===== src/rtl/ctrl_pkg.sv =====
// Shared definitions for the ctrl_seq sequencing unit: opcode values,
// FSM state encoding and the control strobe bundle.
package ctrl_pkg;

    localparam int unsigned OP_LDA  = 0;
    localparam int unsigned OP_LDB  = 1;
    localparam int unsigned OP_LDAI = 2;
    localparam int unsigned OP_LDBI = 3;
    localparam int unsigned OP_ADD  = 4;
    localparam int unsigned OP_SUB  = 5;
    localparam int unsigned OP_JMP  = 6;
    localparam int unsigned OP_JMP2 = 7;
    localparam int unsigned OP_JC   = 8;
    localparam int unsigned OP_JNC  = 9;
    localparam int unsigned OP_JZ   = 10;
    localparam int unsigned OP_JNZ  = 11;
    localparam int unsigned OP_HLT  = 12;

    typedef enum logic [1:0] {
        S_FETCH = 2'd0,
        S_EXEC  = 2'd1,
        S_HALT  = 2'd2
    } state_t;

    typedef struct packed {
        logic aload;
        logic bload;
        logic dsel;
        logic rfload;
        logic str;
        logic opsel;
        logic jump;
    } strobe_t;

endpackage


===== src/rtl/ctrl_seq_if.sv =====
// Instruction memory request/valid interface.
//   master: sequencer side (drives imem_req/imem_addr)
//   slave : memory side (drives imem_valid/imem_data)
interface ctrl_seq_if #(
    parameter int unsigned ADDR_W = 8,
    parameter int unsigned DATA_W = 8
);
    logic              imem_req;
    logic [ADDR_W-1:0] imem_addr;
    logic              imem_valid;
    logic [DATA_W-1:0] imem_data;

    modport master (output imem_req, imem_addr, input imem_valid, imem_data);
    modport slave  (input imem_req, imem_addr, output imem_valid, imem_data);
endinterface


===== src/rtl/ctrl_dec.sv =====
// Combinational opcode decoder.
//   op         : opcode field
//   flag_c/z   : registered flags used for conditional jumps
//   strb_c     : control strobes for the opcode (a false jump yields none)
//   take_jump_c: pc must be loaded with the jump target
//   go_halt_c  : opcode is HLT
module ctrl_dec
    import ctrl_pkg::*;
#(
    parameter int unsigned OP_W = 4
) (
    input  logic [OP_W-1:0] op,
    input  logic            flag_c,
    input  logic            flag_z,
    output strobe_t         strb_c,
    output logic            take_jump_c,
    output logic            go_halt_c
);

    logic cond;

    always_comb begin
        strb_c      = '0;
        take_jump_c = 1'b0;
        go_halt_c   = 1'b0;
        cond        = 1'b0;
        case (op)
            OP_W'(OP_LDA):  strb_c.aload = 1'b1;
            OP_W'(OP_LDB):  strb_c.bload = 1'b1;
            OP_W'(OP_LDAI): begin
                strb_c.aload = 1'b1;
                strb_c.dsel  = 1'b1;
            end
            OP_W'(OP_LDBI): begin
                strb_c.bload = 1'b1;
                strb_c.dsel  = 1'b1;
            end
            OP_W'(OP_ADD):  strb_c.rfload = 1'b1;
            OP_W'(OP_SUB):  begin
                strb_c.rfload = 1'b1;
                strb_c.opsel  = 1'b1;
            end
            OP_W'(OP_JMP), OP_W'(OP_JMP2): cond = 1'b1;
            OP_W'(OP_JC):   cond = flag_c;
            OP_W'(OP_JNC):  cond = ~flag_c;
            OP_W'(OP_JZ):   cond = flag_z;
            OP_W'(OP_JNZ):  cond = ~flag_z;
            OP_W'(OP_HLT):  begin
                strb_c.str = 1'b1;
                go_halt_c  = 1'b1;
            end
            default: ;
        endcase
        // Any jump opcode whose condition holds: str + jump
        if (cond) begin
            strb_c.str  = 1'b1;
            strb_c.jump = 1'b1;
            take_jump_c = 1'b1;
        end
    end

endmodule


===== src/rtl/ctrl_seq.sv =====
// Fetch/execute sequencer for the accumulator CPU.
//   clk, rst         : clock, synchronous active-high reset
//   imem             : instruction fetch handshake (master)
//   carry_in/zero_in : ALU flags, latched at the end of an rfload EXEC
//   resume           : leave HALT
//   arg              : operand field of the IR
//   aload..jump      : one-cycle control strobes during EXEC
//   hlt              : high while halted
//   flag_c/flag_z    : latched flags
module ctrl_seq
    import ctrl_pkg::*;
#(
    parameter int unsigned OP_W   = 4,
    parameter int unsigned ARG_W  = 4,
    parameter int unsigned ADDR_W = 8
) (
    input  logic             clk,
    input  logic             rst,
    ctrl_seq_if.master       imem,
    input  logic             carry_in,
    input  logic             zero_in,
    input  logic             resume,
    output logic [ARG_W-1:0] arg,
    output logic             aload,
    output logic             bload,
    output logic             dsel,
    output logic             rfload,
    output logic             str,
    output logic             opsel,
    output logic             jump,
    output logic             hlt,
    output logic             flag_c,
    output logic             flag_z
);

    localparam int unsigned DATA_W = OP_W + ARG_W;

    state_t            state_q, state_d;
    logic [ADDR_W-1:0] pc_q, pc_d;
    logic [ARG_W-1:0]  arg_q, arg_d;
    logic              fc_q, fc_d, fz_q, fz_d;
    strobe_t           strb_q, strb_d;
    logic              jmp_q, jmp_d;
    logic              halt_q, halt_d;
    logic              req_q, req_d;
    logic              hlt_q, hlt_d;

    strobe_t           dec_strb;
    logic              dec_jump;
    logic              dec_halt;

    // The opcode half of the IR is decoded as it is fetched, so the EXEC
    // strobes come straight from registers. Flags cannot change between
    // fetch and EXEC, so the condition result is identical.
    ctrl_dec #(.OP_W(OP_W)) u_dec (
        .op          (imem.imem_data[DATA_W-1:ARG_W]),
        .flag_c      (fc_q),
        .flag_z      (fz_q),
        .strb_c      (dec_strb),
        .take_jump_c (dec_jump),
        .go_halt_c   (dec_halt)
    );

    // State and datapath registers
    always_ff @(posedge clk) begin
        if (rst) begin
            state_q <= S_FETCH;
            pc_q    <= '0;
            arg_q   <= '0;
            fc_q    <= 1'b0;
            fz_q    <= 1'b0;
            strb_q  <= '0;
            jmp_q   <= 1'b0;
            halt_q  <= 1'b0;
            req_q   <= 1'b1;
            hlt_q   <= 1'b0;
        end else begin
            state_q <= state_d;
            pc_q    <= pc_d;
            arg_q   <= arg_d;
            fc_q    <= fc_d;
            fz_q    <= fz_d;
            strb_q  <= strb_d;
            jmp_q   <= jmp_d;
            halt_q  <= halt_d;
            req_q   <= req_d;
            hlt_q   <= hlt_d;
        end
    end

    // Next-state and next-output logic
    always_comb begin
        state_d = state_q;
        pc_d    = pc_q;
        arg_d   = arg_q;
        fc_d    = fc_q;
        fz_d    = fz_q;
        strb_d  = '0;
        jmp_d   = 1'b0;
        halt_d  = 1'b0;
        case (state_q)
            S_FETCH: begin
                if (imem.imem_valid) begin
                    arg_d   = imem.imem_data[ARG_W-1:0];
                    pc_d    = pc_q + ADDR_W'(1);
                    strb_d  = dec_strb;
                    jmp_d   = dec_jump;
                    halt_d  = dec_halt;
                    state_d = S_EXEC;
                end
            end
            S_EXEC: begin
                if (strb_q.rfload) begin
                    fc_d = carry_in;
                    fz_d = zero_in;
                end
                if (jmp_q) begin
                    pc_d = ADDR_W'(arg_q);
                end
                state_d = halt_q ? S_HALT : S_FETCH;
            end
            S_HALT: begin
                if (resume) begin
                    state_d = S_FETCH;
                end
            end
            default: state_d = S_FETCH;
        endcase
        req_d = (state_d == S_FETCH);
        hlt_d = (state_d == S_HALT);
    end

    assign imem.imem_req  = req_q;
    assign imem.imem_addr = pc_q;
    assign arg            = arg_q;
    assign aload          = strb_q.aload;
    assign bload          = strb_q.bload;
    assign dsel           = strb_q.dsel;
    assign rfload         = strb_q.rfload;
    assign str            = strb_q.str;
    assign opsel          = strb_q.opsel;
    assign jump           = strb_q.jump;
    assign hlt            = hlt_q;
    assign flag_c         = fc_q;
    assign flag_z         = fz_q;

endmodule


===== src/flat_wrapper.sv =====
// flat-port wrapper written by rule: the top's interface ports become plain ports
module ctrl_seq_flat import ctrl_pkg::*;
#(
    parameter int unsigned OP_W   = 4,
    parameter int unsigned ARG_W  = 4,
    parameter int unsigned ADDR_W = 8
)
  (clk, rst, carry_in, zero_in, resume, arg, aload, bload, dsel, rfload, str, opsel, jump, hlt, flag_c, flag_z, imem_imem_req, imem_imem_addr, imem_imem_valid, imem_imem_data);
  ctrl_seq_if #(.ADDR_W(ADDR_W), .DATA_W(OP_W + ARG_W)) imem_i ();
  input  logic clk;
  input  logic rst;
  input  logic carry_in;
  input  logic zero_in;
  input  logic resume;
  output logic [ARG_W-1:0] arg;
  output logic aload;
  output logic bload;
  output logic dsel;
  output logic rfload;
  output logic str;
  output logic opsel;
  output logic jump;
  output logic hlt;
  output logic flag_c;
  output logic flag_z;
  output wire logic [$bits(imem_i.imem_req)-1:0] imem_imem_req;
  output wire logic [$bits(imem_i.imem_addr)-1:0] imem_imem_addr;
  input wire logic [$bits(imem_i.imem_valid)-1:0] imem_imem_valid;
  input wire logic [$bits(imem_i.imem_data)-1:0] imem_imem_data;
  assign imem_imem_req = imem_i.imem_req;
  assign imem_imem_addr = imem_i.imem_addr;
  assign imem_i.imem_valid = imem_imem_valid;
  assign imem_i.imem_data = imem_imem_data;
  ctrl_seq #(.OP_W(OP_W), .ARG_W(ARG_W), .ADDR_W(ADDR_W)) u_core (.clk(clk), .rst(rst), .imem(imem_i), .carry_in(carry_in), .zero_in(zero_in), .resume(resume), .arg(arg), .aload(aload), .bload(bload), .dsel(dsel), .rfload(rfload), .str(str), .opsel(opsel), .jump(jump), .hlt(hlt), .flag_c(flag_c), .flag_z(flag_z));
endmodule

===== config.mk =====
export PLATFORM = asap7
export DESIGN_NAME = ctrl_seq_flat
export DESIGN_NICKNAME = d
export VERILOG_FILES = /design/src/rtl/ctrl_pkg.sv /design/src/rtl/ctrl_seq_if.sv /design/src/rtl/ctrl_dec.sv /design/src/rtl/ctrl_seq.sv /design/src/flat_wrapper.sv
export SDC_FILE = /design/constraint.sdc
export NUM_CORES = 1
export LEC_CHECK = 0
export ABC_AREA = 1
export BUFFER_PORTS_ARGS = -buffer_cell BUFx4_ASAP7_75t_R
export CELL_PAD_IN_SITES_DETAIL_PLACEMENT = 0
export CELL_PAD_IN_SITES_GLOBAL_PLACEMENT = 1
export CORE_ASPECT_RATIO = 0.9
export CORE_UTILIZATION = 45
export CORNER = WC
export CTS_BUF_LIST = BUFx2_ASAP7_75t_R BUFx4_ASAP7_75t_R BUFx8_ASAP7_75t_R
export DETAILED_ROUTE_END_ITERATION = 7
export PLACE_DENSITY_LB_ADDON = 0.05
export RECOVER_POWER = 50
export SKIP_LAST_GASP = 1
export SYNTH_ARGS = -nofsm -noshare
export SYNTH_HDL_FRONTEND = slang
export SYNTH_SLANG_ARGS = --single-unit

===== constraint.sdc =====
# times in ps, capacitances in fF
create_clock -name clk -period 770 [get_ports clk]
set_clock_uncertainty 10 [all_clocks]
set_input_delay 77 -clock clk [delete_from_list [all_inputs] [get_ports clk]]
set_output_delay 77 -clock clk [all_outputs]
set_load 3 [all_outputs]

After elaboration in Yosys (flattened, before gate mapping). Index checks and enable logic that the tools add are counted.

Input bits: 14. Word-level logic and storage cells: 66. Bits in registers: 26. Output and inout bits: 23.

Bitwise operators: 4. Reductions and logical operators: 13. Mux-type cells: 16. Equality and inequality tests: 17. Add/sub/neg operators: 1.

Operator list (count): == test 4 bit (second input constant) (5); == test 4 x 3 -> 1 bit (second input constant) (4); 2-to-1 mux 8 bit (2); one-hot mux 8 bit (2 select lines) (1); OR reduction 2 bit (5); adder 8 x 1 -> 8 bit (second input constant) (1); == test 4 x 2 -> 1 bit (second input constant) (2); 2-to-1 mux 1 bit (8); 2-to-1 mux 2 bit (3); one-hot mux 2 bit (3 select lines) (1); one-hot mux 1 bit (5 select lines) (1); == test 2 bit (second input constant) (2); == test 4 x 1 -> 1 bit (second input constant) (1); logical NOT 2 bit (2); logical NOT 4 bit (1); inverter 1 bit (4); AND reduction 2 bit (2); AND reduction 3 bit (1); OR reduction 3 bit (1); == test 2 x 1 -> 1 bit (second input constant) (1); != test 2 x 1 -> 1 bit (second input constant) (1); != test 2 bit (second input constant) (1); nonzero test 2 bit (1).

Logic depth before layout (Yosys ltp).
Word-level depth: 4. Gate-level depth with buffers: 7.

Hierarchy. From an unflattened synthesis, not the netlist that was laid out.

Cells, all modules: 159. Area total of the unflattened synthesis: 19.275 µm².

By module, submodules not included: ctrl_seq (area an instance 17.073 µm², times used 1, cells an instance 134, sequential area each 7.582 µm²); ctrl_dec (area an instance 2.202 µm², times used 1, cells an instance 25, sequential area each 0.000 µm²).

Least setup slack after synthesis. OpenSTA, ideal clock, no wires.

Path kind: reg-to-reg. From: reg u_core.state_q[0]. To: reg u_core.pc_q[6] (netlist: u_core.imem.imem_addr[6]). Path buffers: 0. Required time: 730.1 ps. Period minus slack after synthesis: 355.5 ps. Stages on the path, launching flop included: 7. Setup time: 29.9 ps. Data arrival time: 315.6 ps. Setup slack: 414.5 ps. Cell sequence: DFFHQNx1 INVx2 NAND3x1 AOI21x1 NAND2x1 OAI21x1 AOI21x1.

Longest elaborated chain between the ends: 3. Elaborated cells on any way between the ends: 7.

Ends and longest elaborated chain: from (decl) (line ctrl_seq.sv:38) `state_t state_q, state_d;`; from (signal assigned) (line ctrl_seq.sv:78) `state_q <= state_d;`; == test 2 x 1 -> 1 bit / logical NOT 2 bit (equally long branches) (line ctrl_seq.sv:101) `case (state_q)`; != test 2 x 1 -> 1 bit (no source line) (tied with other cells); AND reduction 3 bit (no source line); to (signal assigned) (line ctrl_seq.sv:79) `pc_q <= pc_d;`; to (decl) (line ctrl_seq.sv:39) `logic [ADDR_W-1:0] pc_q, pc_d;`.

Several ways; a longest one is shown, not always the timed one. A chain may end at the register's enable or synchronous reset.

==> metrics.yaml <==
timing:
  tightestPinTransition_ps: 133
  setup_viol: 0
  hold_viol_final: 0
  period_minus_slack_ps: 413
  slew_headroom_pct: 58.6
  setup_tns_ps: 0
  rsz0062_at_grt: "false"
  finalCritPeriodShare_pct: 53.7
  finalMaxSlewViolations: 0
  clock.fmax_mhz: 2420
clock_tree:
  clkTransAtPathRegs_ps: 69
  root_buffer: "BUFx2"
  clk_path_buf_depth: 2
  clock-sinks: 25
  htreeDepth: 1
  cts_resized: 0
  cts_hold_buf: 0
  cts_setup_buffers: 0
  numCtsBuffers: 3
  clk_latency_ps: 75
  cts_tree: "done"
cells_and_area:
  final_core_util_pct: 59.9
  instances_no_fill: 221
  fill_cells: 220
  areaGrowthSynthToFinish_pct: 26.0
  drive_gt1_share_pct: 33.5
  finalNetCount: 194
  antenna_cells: 0
synthesis:
  synth_common_cells: "33 x INVx1, 25 x DFFHQNx1, 13 x NAND2x1, 12 x OA21x2, 10 x NOR2x1"
  synth_xor_area_share_pct: 1.81
  synth.most_common_cell: "INVx1"
  ys_seq_area_share_pct: 41.1
  synthAdderAreaFrac_pct: 0
  ys.warnings.count: 1
  syn_nets: 157
  synth.area.top_cells: "DFFHQNx1 41%, INVx1 8.1%, OA21x2 6.9%, NAND2x1 6.4%, NOR2x1 4.9%"
  synth_compound_area_share_pct: 21.5
  syn_inst: 143
  synth_seq_cells: 25
  syn_avg_cell_area_sq_um: 0.124
  synth-async-reset-ratio_pct: 0
  synth_ff_type: "DFFHQNx1"
  yosysTopAreaCellShare_pct: 41.1
  netlist_area_sq_um: 17.7
  synthSimpleGateAreaFrac_pct: 24.2
  ys_types: 24
  synth_top_area_cell: "DFFHQNx1"
  synth_comb_area_leader: "simple AND/OR/NAND/NOR gates"
setup_path:
  cp-startpoint: "u_core.hlt"
  cp.depth: 5
  crit_required_ps: 819
  critPathBufInv: 1
  endpoint: "u_core.str"
  rrSetupSlack_ps: 357
  path_class: "reg2reg"
  cp_max_fo: 9
  crit_arrival_ps: 462
  reg2regPathDepth: 5
  cp_slowest_cell: "DFFHQNx1"
  r2r-start: "u_core.hlt"
  max_stage_delay_ps: 136
  path_delay_family: "simple AND/OR/NAND/NOR gates"
  critPathLaunchType: "flop"
  timing.rr.end: "u_core.str"
  endpoint_kind: "flop"
  crit_path_cell_trace: "NAND3x1, NOR2x1, INVx2, OR3x1, NAND3x1"
  cpMostUsedCell: "NAND3x1"
floorplanning:
  die_area_sq_um: 68.6
  ios: 37
  die_y_um: 7.96
  core_sq_um: 37.4
  row_count: 21
  fp.dieW_um: 8.62
  start_util_pct: 47.5
global_routing:
  grt_usage_pct: 5.77
  grt_overflow_total: 0
  grt_pass1_vias: 1225
  grt_first_pass_wirelength_um: 500
  grt_max_degree: 15
routing:
  via_count: 1213
  drt_wl_total_um: 305
  wl_per_cell_um: 1.38
  via_per_inst: 5.49
  ant_nets: 0
  post-route-drc-count: 0
  drtIter0Drc: 25
  drt_pass1_iterations: 2
power:
  p_leak_nw: 299
  vdd_drop_max_mv: 0.779
  power_density_mw_per_mm2: 2480
outcome:
  status: "finished clean"
placement:
  dpl.hpwl_um: 253
  gp_congestion: 0.513
  io_buffers: 36
  dp_cells: 217
min_path:
  worstHoldPathType: "in2reg"
run:
  cap_violations: 0
[sequential cells by signal (all words and copies together) (netlist names)]
register and count:
u_core.imem.imem_addr 8, u_core.arg 4, u_core.aload 1, u_core.bload 1, u_core.dsel 1, u_core.flag_c 1
u_core.flag_z 1, u_core.halt_q 1, u_core.hlt 1, u_core.imem.imem_req 1, u_core.jump 1, u_core.opsel 1
u_core.rfload 1, u_core.state_q 1, u_core.str 1
[per-layer routing]
metal / up-vias / global-route usage, % / routed length, um
M7: - / 0 / 0
M6: 0 / 0 / 0
M5: 0 / 3.26 / 25
M4: 25 / 2.29 / 22
M3: 51 / 11.2 / 136
M2: 619 / 11.7 / 121
M1: 518 / - / -
[power breakdown]
group | total (W) | internal [W] | switching (W) | leakage, nW
clock network | 0.0000127 | 0.00000346 | 0.00000921 | 3.54
registers | 0.0000322 | 0.0000314 | 0.000000753 | 66.1
logic | 0.0000106 | 0.00000509 | 0.00000531 | 229
[worst min-delay path by stage]
stage	from	end	slack (ps)	depth (start not counted)
detailed placement	u_core.halt_q	u_core.hlt	88	2
global placement	u_core.imem.imem_addr[6]	u_core.imem.imem_addr[6]	88	1
global route	rst	u_core.imem.imem_addr[2]	12	2
floorplan	imem_imem_data[4]	u_core.bload	71	1
CTS	rst	u_core.imem.imem_addr[2]	20	2
finish	rst	u_core.imem.imem_addr[2]	16	2
[logic make-up (layout without fill, tap and decap cells)]
family | after synthesis | after routing
DFF | 25 | 25
AOI/OAI and AO/OA | 34 | 34
xor gates and xnor gates | 2 | 2
and+or+nand+nor | 42 | 42
buffers and inverters | 40 | 76
[area by class of cell]
class	count	area [sq um]	area share [%]
repair buffers	36	3.67	16.4
inverters	36	1.65	7.37
clock buffers	3	0.219	0.978
flip-flops and latches	25	7.29	32.6
well taps	42	1.22	5.48
multi-input cells	78	8.25	36.9
clock inverters	1	0.0583	0.261
[layout by cell type (no fill, tap or decap)]
cell      count
BUFx4        36
INVx1        33
DFFHQNx1     25
NAND2x1      13
OA21x2       12
NOR2x1       11
AOI21x1       7
AND3x1        7
OAI21x1       5
AO21x1        5
NAND3x1       4
OR3x1         4
INVx2         3
BUFx2         3
XOR2x2        2
OA211x2       2
INVx4         1
NOR3x1        1
NOR2x2        1
AOI211x1      1
AOI22x1       1
AOI221x1      1
AND4x1        1
[per-stage QoR]
stage / area (sq um) / setup slack [ps] / power, W / hold WS (ps)
floorplan: 17.7 / 415 / 0.0000403 / 70.9
global placement: 22.3 / 399 / 0.0000443 / 87.7
detailed placement: 22.3 / 392 / 0.0000444 / 87.7
CTS: 22.6 / 378 / 0.0000558 / 19.5
global route: 22.4 / 338 / 0.0000572 / 11.7
finish: 22.4 / 357 / 0.0000555 / 15.7
Note: power is estimated with default switching activity, not from simulation.
